--- config.mk ---
export PLATFORM = ihp-sg13g2
export DESIGN_NAME = cam_index_decoder
export DESIGN_NICKNAME = d
export VERILOG_FILES = /design/src/rtl/cam_pkg.sv /design/src/rtl/onehotdecoder.sv /design/src/rtl/cam_index_decoder.sv
export SDC_FILE = /design/constraint.sdc
export NUM_CORES = 1
export LEC_CHECK = 0
export BUFFER_PORTS_ARGS = -buffer_cell sg13g2_buf_4
export CAP_MARGIN = 25
export CORE_ASPECT_RATIO = 1.4
export CORE_UTILIZATION = 40
export CTS_CLUSTER_DIAMETER = 200
export CTS_CLUSTER_SIZE = 8
export DETAILED_ROUTE_END_ITERATION = 10
export MAX_ROUTING_LAYER = Metal4
export PLACE_DENSITY_LB_ADDON = 0.08
export SLEW_MARGIN = 10
export SYNTH_ARGS = -nofsm -noshare
export SYNTH_HDL_FRONTEND = slang
export SYNTH_SLANG_ARGS = --single-unit
export TNS_END_PERCENT = 100
--- constraint.sdc ---
create_clock -name clk -period 3.5 [get_ports clk]
set_clock_uncertainty 0.1 [all_clocks]
set_input_delay 0.35 -clock clk [delete_from_list [all_inputs] [get_ports clk]]
set_output_delay 0.35 -clock clk [all_outputs]
set_load 0.02 [all_outputs]
--- src/rtl/cam_pkg.sv ---
// Shared types and default sizes for the CAM write-side decoder.
// Optional feature macro used by the decoder: CAM_WRITE_PROTECT_EN.
package cam_pkg;

  // Default geometry: 32 entries of 32-bit keys.
  localparam int CAM_INDEX_WIDTH = 5;
  localparam int CAM_KEY_WIDTH   = 32;

  // Request opcodes as carried on req_op_i.
  typedef enum logic [1:0] {
    OP_WRITE      = 2'b00,
    OP_INVALIDATE = 2'b01,
    OP_CLEAR_ALL  = 2'b10,
    OP_RSVD       = 2'b11
  } cam_op_e;

  // Decoder control states.
  typedef enum logic [1:0] {
    ST_IDLE  = 2'b00,
    ST_ISSUE = 2'b01,
    ST_SWEEP = 2'b10
  } cam_dec_state_e;

endpackage

--- src/rtl/onehotdecoder.sv ---
// Combinational binary index to one-hot wordline expander.
module onehotdecoder #(
  parameter int INDEX_WIDTH = 5
) (
  input  logic [INDEX_WIDTH-1:0]      i_index,
  output logic [(1<<INDEX_WIDTH)-1:0] o_onehot
);

  // Exactly one bit set, at the position named by the index.
  always_comb begin
    o_onehot          = '0;
    o_onehot[i_index] = 1'b1;
  end

endmodule

--- src/rtl/cam_index_decoder.sv ---
// CAM write-side index decoder: expands an entry index into a one-hot
// wordline enable, keeps the per-entry valid bitmap and reports the lowest
// free entry. Serialises WRITE / INVALIDATE and runs a CLEAR_ALL sweep.
// Optional feature macro: CAM_WRITE_PROTECT_EN (reject WRITE to a valid entry).
//
// Request handshake: a request transfers on a rising edge where
// req_valid_i && req_ready_o. req_ready_o is high only in IDLE and never
// while rst is high; the requester holds every req_* field stable until the
// transfer edge. Requests presented in ISSUE or SWEEP have no effect.
module cam_index_decoder
  import cam_pkg::*;
#(
  parameter int INDEX_WIDTH = CAM_INDEX_WIDTH,
  parameter int KEY_WIDTH   = CAM_KEY_WIDTH
) (
  input  logic                        clk,
  input  logic                        rst,
  input  logic                        req_valid_i,
  output logic                        req_ready_o,
  input  logic [1:0]                  req_op_i,
  input  logic [INDEX_WIDTH-1:0]      req_index_i,
  input  logic [KEY_WIDTH-1:0]        req_key_i,
  output logic [(1<<INDEX_WIDTH)-1:0] wl_en_o,
  output logic [KEY_WIDTH-1:0]        wr_key_o,
  output logic                        wr_set_o,
  output logic [(1<<INDEX_WIDTH)-1:0] entry_valid_o,
  output logic [INDEX_WIDTH-1:0]      free_index_o,
  output logic                        full_o,
  output logic                        done_o,
  output logic                        err_o,
  output cam_dec_state_e              dbg_state_o
);

  localparam int DEPTH = 1 << INDEX_WIDTH;

  // Control and datapath registers.
  cam_dec_state_e         r_state;
  cam_op_e                r_op;
  logic [INDEX_WIDTH-1:0] r_index;
  logic [KEY_WIDTH-1:0]   r_key;
  logic [INDEX_WIDTH-1:0] r_cnt;
  logic [DEPTH-1:0]       r_valid;

  // Combinational helpers.
  logic [INDEX_WIDTH-1:0] w_dec_idx;
  logic [DEPTH-1:0]       w_onehot;
  logic                   w_last;
  logic                   w_reject;
  logic                   w_accept;
  logic [INDEX_WIDTH-1:0] w_free;
  logic                   w_full;

  assign w_accept = req_valid_i && req_ready_o;
  assign w_last   = &r_cnt;

  // A single decoder serves both paths: the sweep counter drives it during
  // SWEEP, the latched request index otherwise.
  assign w_dec_idx = (r_state == ST_SWEEP) ? r_cnt : r_index;

  onehotdecoder #(
    .INDEX_WIDTH (INDEX_WIDTH)
  ) u_onehotdecoder (
    .i_index  (w_dec_idx),
    .o_onehot (w_onehot)
  );

`ifdef CAM_WRITE_PROTECT_EN
  // A WRITE landing on an already-valid entry is refused.
  assign w_reject = (r_state == ST_ISSUE) && (r_op == OP_WRITE) && r_valid[r_index];
`else
  assign w_reject = 1'b0;
`endif

  // Control FSM, request latches, sweep counter and valid bitmap.
  always_ff @(posedge clk) begin
    if (rst) begin
      r_state <= ST_IDLE;
      r_op    <= OP_WRITE;
      r_index <= '0;
      r_key   <= '0;
      r_cnt   <= '0;
      r_valid <= '0;
    end else begin
      case (r_state)
        ST_IDLE: begin
          if (w_accept) begin
            if (cam_op_e'(req_op_i) == OP_CLEAR_ALL) begin
              r_cnt   <= '0;
              r_state <= ST_SWEEP;
            end else begin
              r_op    <= cam_op_e'(req_op_i);
              r_index <= req_index_i;
              r_key   <= req_key_i;
              r_state <= ST_ISSUE;
            end
          end
        end
        ST_ISSUE: begin
          case (r_op)
            OP_WRITE: begin
              if (!w_reject) begin
                r_valid[r_index] <= 1'b1;
              end
            end
            OP_INVALIDATE: r_valid[r_index] <= 1'b0;
            default: ;
          endcase
          r_state <= ST_IDLE;
        end
        ST_SWEEP: begin
          r_valid[r_cnt] <= 1'b0;
          r_cnt          <= r_cnt + 1'b1;
          if (w_last) begin
            r_state <= ST_IDLE;
          end
        end
        default: r_state <= ST_IDLE;
      endcase
    end
  end

  // Wordline side outputs, decoded purely from registered state so they are
  // stable for the whole cycle. Rejected and reserved ops drive no wordline.
  always_comb begin
    wl_en_o  = '0;
    wr_key_o = '0;
    wr_set_o = 1'b0;
    done_o   = 1'b0;
    err_o    = 1'b0;
    case (r_state)
      ST_ISSUE: begin
        done_o = 1'b1;
        err_o  = w_reject;
        if (r_op == OP_WRITE && !w_reject) begin
          wl_en_o  = w_onehot;
          wr_key_o = r_key;
          wr_set_o = 1'b1;
        end else if (r_op == OP_INVALIDATE) begin
          wl_en_o = w_onehot;
        end
      end
      ST_SWEEP: begin
        wl_en_o = w_onehot;
        done_o  = w_last;
      end
      default: ;
    endcase
  end

  // Lowest-index free entry; reports 0 when every entry is valid.
  always_comb begin
    w_free = '0;
    w_full = &r_valid;
    for (int i = DEPTH - 1; i >= 0; i--) begin
      if (!r_valid[i]) begin
        w_free = INDEX_WIDTH'(i);
      end
    end
  end

  assign req_ready_o   = (r_state == ST_IDLE) && !rst;
  assign entry_valid_o = r_valid;
  assign free_index_o  = w_free;
  assign full_o        = w_full;
  assign dbg_state_o   = r_state;

endmodule

==> flow_summary.ini, run 1 <==
[layout]
fill_cells = 1166
ff_latch_area_um2 = 3821
antennaDiodeCount = 0
syn_to_final_growth_pct = 37.80
finalNetCount = 846
multi_input_area_um2 = 3894
drive_gt1_share_pct = 21.39

[worst_hold_path]
hold_path_class = in2reg

[worst_setup_path]
path_cells = buf_1 > nand2b_2 > buf_1 > mux2_1 > nand2b_1 > nor2_1 > buf_4
cp_max_fo = 8
setup.worst_path.class = reg2out
cp.buffers_inverters = 3
critPathSlowestCell = nand2b_1
crit_top_cell = buf_1
critPathCaptureType = output port
startpoint_type = flop
cp.arrival_ns = 1.81
path_delay_family = simple AND/OR/NAND/NOR gates
cpPeakStageDelay_ns = 0.28
cp_data_required_time_ns = 3.05

[clocking]
cts_resized = 0
numCtsBuffers = 17
cts_tree = built
cts.sinks = 78
cts_hold_buf = 0
clk_latency_ns = 0.30
cts_setup_buffers = 0
clkTransAtPathRegs_ns = 0.03
clock_path_buffers = 2
cts_root_buffer = buf_8
h-tree-depth = 4

[synthesis]
ys_seq_elements = 78
syn-cell-area_um2 = 8357
ys.warnings.count = 1
yosys-top-cells-area = dfrbpq_1 (46%), o21ai_1 (8.5%), nand2_1 (7.1%), and2_1 (5.2%), nand2b_1 (5.2%)
syn-instance-count = 580
yosysTopAreaCell = dfrbpq_1
synth.avg_cell_area_um2 = 14.41
synth_cell_type_count = 36
synth_top_cell_area_share_pct = 45.72
ys_seq_area_share_pct = 45.72
synth_ff_type = dfrbpq_1

[placed_design]
port_buffers = 148
dp_hpwl_um = 17010
gp_congestion = 0.7011

[sta]
slew_violations = 0
max_freq_mhz = 442.2
fanout_violations = 1
setup_violations = 0
hold_viol_final = 0
slew-limit-headroom_pct = 85.73
fin_crit_sh_pct = 64.62
worst_pin_slew_ns = 0.3578
grt_setup_unrepaired = false
min_period_ns = 2.262
finalSetupTns_ns = 0

[floorplan]
start_util_pct = 41.38
core.rowCount = 44
coreArea_um2 = 20200
die_area_um2 = 32380
die_y_um = 206.0
num_tap_cells = 0
ios = 150
die_w_um = 157.2

[detailed_routing]
antenna_left = 0
num_vias = 4462
drc_errors = 0
wl_metal3_um = 8799
wl_per_cell_um = 25.84
wl_metal4_um = 527
routed_wl_um = 20770
post_drt_via_cell_ratio = 5.550
drtIter0Drc = 220
first_pass_iters = 4
wl_metal2_um = 11450

[power]
p_per_area_nw_per_um2 = 208.4
ir_drop_uv = 3513
leakage_nw = 614.2
p_total_mw = 2.400

[status]
violations = fanout limit
status = finished, violations left

[grt]
grt_max_degree = 17
grt.total_usage_pct = 12.26
grt_pass1_vias = 4759
grt_pass1_wl_um = 32260
overflow = 0
antenna_found_initial = 0

[run]
max-cap-violations = 0
==> tightest hold or removal path, delay by kind of cell <==
kind,cells,cell delay [ns]
compound gates,1,0.04
simple gates,1,0.03
buf+inv,1,0.06
==> cell families after synthesis <==
logic type | count (synthesis) | synth area share, %
and+or+nand+nor | 291 | 29.85
AOI/OAI and AO/OA | 134 | 15.05
xor gates and xnor gates | 1 | 0.1737
buffers and inverters | 67 | 7.512
other | 2 | 0.1737
DFF | 78 | 45.72
muxes | 7 | 1.520
==> path summary, 6_finish.rpt <==
kind                  start    endpoint  slack, ns  cells past startpoint
max          dbg_state_o[0]  wl_en_o[7]       1.24                      7
min            req_key_i[1]    r_key[1]       0.11                      3
max reg2reg  dbg_state_o[0]   r_key[26]       1.56                     10
min reg2reg        r_key[9]    r_key[9]       0.20                      2
==> per-layer routing <==
| layer | share of wire (%) | global-route usage [%] |
|---|---|---|
| Metal3 | 42 | 13.27 |
| Metal5 | 0 | - |
| Metal2 | 55 | 23.05 |
| Metal4 | 2.5 | 0.2204 |
==> Yosys cell counts, drive strengths merged (2+ instances only) <==
cell    instances
dfrbpq         78
and2           48
nor2b          12
nor2           50
nand3b          3
nand4          12
nor3            8
a21oi          48
nand2b         49
buf            54
a21o            2
inv            13
or2             3
and4            2
nand3          11
nor4            4
o21ai          78
and3            3
a221oi          5
mux2            7
nand2          84
==> state kept, by name, summed over array words and instances, names as in the netlist <==
register / flops
dbg_state_o: 2
r_cnt: 5
r_key: 32
r_index: 5
entry_valid_o: 32
r_op: 2
==> power by group <==
group,internal (mW),switching (mW)
registers,1.25,0.0168
clock network,0.685,0.289
logic,0.0691,0.0894
total,2.00,0.395
==> layout by cell type, fill, tap and decap left out, drive strengths merged <==
cell type    n
xor2         1
a21oi       48
nor4         4
tielo        1
a21o         2
nand2b      49
nand3       11
or4          1
nor2        50
nand3b       3
inv         15
and2        48
and3         3
tiehi       78
a221oi       5
and4         2
o21ai       78
or2          3
dfrbpq      78
nor3         8
nand4       12
a22oi        1
nand2       84
buf        199
nor2b       12
or3          1
mux2         7
==> metrics by stage <==
stage,std cells,setup WS (ns),util (%),hold slack [ns],cell area [um2]
6_report,804,1.238,57.02,0.1145,11520
2_1_floorplan,657,1.963,-,0.1765,8916
4_1_cts,804,1.242,57.02,0.09224,11520
3_5_place_dp,785,1.516,53.25,0.1933,10760
3_3_place_gp,785,1.598,53.25,0.1875,10760
5_1_grt,804,1.060,57.02,0.09025,11520
==> final cells by class <==
type | count | area share, %
inverters | 13 | 0.6302
clock buffers | 17 | 6.507
multi-input cells | 433 | 33.81
clock inverters | 2 | 0.09453
tie cells | 79 | 4.979
flip-flops and latches | 78 | 33.18
repair buffers | 182 | 20.80
No activity file was read; power rests on OpenSTA's default activity.
==> run 2, diff against run 1 <==
Settings changed: ABC_AREA set to 1.
Clock period 3.5 ns to 1.9 ns, I/O delays scaled along.
==> flow_summary.ini, run 2 <==
[sta]
fanout_violations = 1
slew_violations = 0
fin_ws_ns = -0.2484
worst_pin_slew_ns = 0.3734
whs_ns = 0.01145
min_period_ns = 2.148
fin_crit_sh_pct = 113.1
slew-limit-headroom_pct = 85.11
grt_setup_unrepaired = true
hold_viol_final = 0
setup_violations = 2
max_freq_mhz = 465.5

[status]
violations = fanout limit, setup timing
status = finished, violations left

[worst_setup_path]
cpPeakStageDelay_ns = 0.19
cp.arrival_ns = 1.86
crit_top_cell = nand2_2
timing.rr.start = dbg_state_o[0]
r2r_setup_slack_ns = 0.27
setup.worst_path.class = reg2out
r2r_cells = 10
startpoint_type = flop
critPathSlowestCell = dfrbpq_2
cp_data_required_time_ns = 1.61
r2r_end = entry_valid_o[5]
cp_max_fo = 2
critPathCaptureType = output port

[clocking]
cts_tree = built
h-tree-depth = 4
clkTransAtPathRegs_ns = 0.03
clk_latency_ns = 0.29
numCtsBuffers = 17
cts_root_buffer = buf_8
clock_path_buffers = 2
cts.sinks = 78

[floorplan]
die_area_um2 = 33280
start_util_pct = 41.04
core.rowCount = 45
die_y_um = 209.0
coreArea_um2 = 21070
die_w_um = 159.3
ios = 150
num_tap_cells = 0

[layout]
finalNetCount = 1020
drive_gt1_share_pct = 24.13
antennaDiodeCount = 0
final_common_cell = buf_4
syn_to_final_growth_pct = 50.70
mostFrequentLayoutCells = buf_4 (157), nor2_1 (91), inv_1 (88), a21oi_1 (80), tiehi (78)

[worst_hold_path]
hp-start = req_index_i[2]
hold_depth = 3
holdPathEnd = r_index[2]
hold_path_class = in2reg

[synthesis]
synth_cell_type_count = 25
synth_commonest_cells = nor2_1 (97), inv_1 (89), a21oi_1 (82)
syn-instance-count = 669
synth_top_cell_area_share_pct = 44.20
yosys.area_share.simple_pct = 30.64
ys_seq_area_share_pct = 44.20
ys.warnings.count = 1
ys_seq_elements = 78
synth_ff_type = dfrbpq_1
yosys.area_share.xor_xnor_pct = 0
synth.avg_cell_area_um2 = 12.92
synth_compound_area_share_pct = 16.03
yosysTopAreaCell = dfrbpq_1
syn-cell-area_um2 = 8646
synth.most_common_cell = nor2_1
synth_comb_area_leader = simple AND/OR/NAND/NOR gates
yosys-top-cells-area = dfrbpq_1 (44%), a21oi_1 (8.6%), nor2_1 (8.1%), nand3_1 (7.1%), o21ai_1 (6.2%)
synthMuxAreaShare_pct = 0

[detailed_routing]
routed_wl_um = 22860
antenna_left = 0
first_pass_iters = 5
num_vias = 5307
wl_per_cell_um = 23.38
post_drt_via_cell_ratio = 5.426
drtIter0Drc = 329
drc_errors = 0

[grt]
grt_pass1_vias = 5270
grt.total_usage_pct = 12.73
grt_pass1_wl_um = 35240
grt_max_degree = 17
antenna_found_initial = 0
overflow = 0

[power]
ir_drop_uv = 5857
leakage_nw = 590.8
p_per_area_nw_per_um2 = 364.2

[placed_design]
gp_congestion = 0.7103
dp_hpwl_um = 18180
place_ws_ns = 0.05050
port_buffers = 148

[run]
max-cap-violations = 0
run 2: cell types whose count changed in the layout (fill, tap and decap cells not counted), moves of 9 or more:
cell | before | now
buf_4 | 148 | 157
nand2_2 | 2 | 32
inv_1 | 14 | 88
a21oi_1 | 47 | 80
dlygate4sd3_1 | 0 | 28
nand4_1 | 12 | 1
nand2_1 | 82 | 68
and2_1 | 48 | 0
nand2b_1 | 48 | 5
nand3_1 | 11 | 68
buf_1 | 34 | 54
nor2_1 | 49 | 91
o21ai_1 | 78 | 59
run 2: metal layers:
| metal | routed length [um] | GRT usage (%) | up-vias | part of all wire [%] |
|---|---|---|---|---|
| Metal5 | 0 | - | - | 0 |
| Metal2 | 12860 | 25.31 | 2360 | 56 |
| Metal4 | 1120 | 0.05365 | 0 | 4.9 |
| Metal1 | - | - | 2779 | - |
| Metal3 | 8883 | 12.80 | 168 | 39 |
run 2: cell type report:
cell class                      count  area [um2]
Clock buffer                       17       749.3
Sequential cell                    78        3828
Inverter                           90       504.4
Fill cell                        1159        8036
Multi-Input combinational cell    463        4086
Tie cell                           79       573.4
Timing Repair Buffer              249        3277
Clock inverter                      2       10.89
run 2: power by group:
part	switching (mW)	internal, mW	total, mW
combinational	0.334	0.249	0.583
sequential	0.0300	2.33	2.36
clock	0.544	1.26	1.81
run 2: kinds of logic (layout without fill, tap and decap cells):
| group | count (synthesis) | after routing |
|---|---|---|
| AND/OR/NAND/NOR | 314 | 314 |
| flip-flops | 78 | 78 |
| other | 2 | 79 |
| buffers and inverters | 126 | 358 |
| AO/OA/AOI/OAI | 149 | 149 |
run 2: worst max path at each step:
| stage | start | endpoint | slack (ns) | cells after the start |
|---|---|---|---|---|
| 3_5_place_dp | entry_valid_o[31] | free_index_o[0] | 0.05 | 32 |
| 5_1_grt | entry_valid_o[31] | free_index_o[0] | -0.46 | 32 |
| 6_report | entry_valid_o[31] | free_index_o[0] | -0.25 | 32 |
| 4_1_cts | entry_valid_o[31] | free_index_o[0] | -0.27 | 32 |
| 2_1_floorplan | entry_valid_o[31] | free_index_o[0] | 0.08 | 31 |
| 3_3_place_gp | entry_valid_o[31] | free_index_o[0] | 0.05 | 32 |
run 2: per-stage QoR:
stage          power, mW  TNS [ns]  instance area [um2]  utilization, %  cells
5_1_grt            4.899   -0.8964                13030           61.85    978
4_1_cts            4.721   -0.4870                12780           60.66    961
6_report           4.745   -0.4380                13030           61.85    978
2_1_floorplan      2.646         0                 9204               -    746
3_3_place_gp       2.831         0                11420           54.21    904
3_5_place_dp       2.843         0                11420           54.21    904
run 2: what timing repair did:
item	CTS	global route
hold buffers	26	2
hold endpoints to repair	27	2
endpoints found under the setup margin	34	65
pin swaps	6	9
gates resized for setup	11	16
setup buffers	12	15
run 2: critical path: cells and delay by family, from the launching register on:
| family | cells | cell delay, ns |
|---|---|---|
| simple gates | 29 | 1.17 |
| flops | 1 | 0.19 |
| buf+inv | 2 | 0.12 |
| compound gates | 1 | 0.08 |
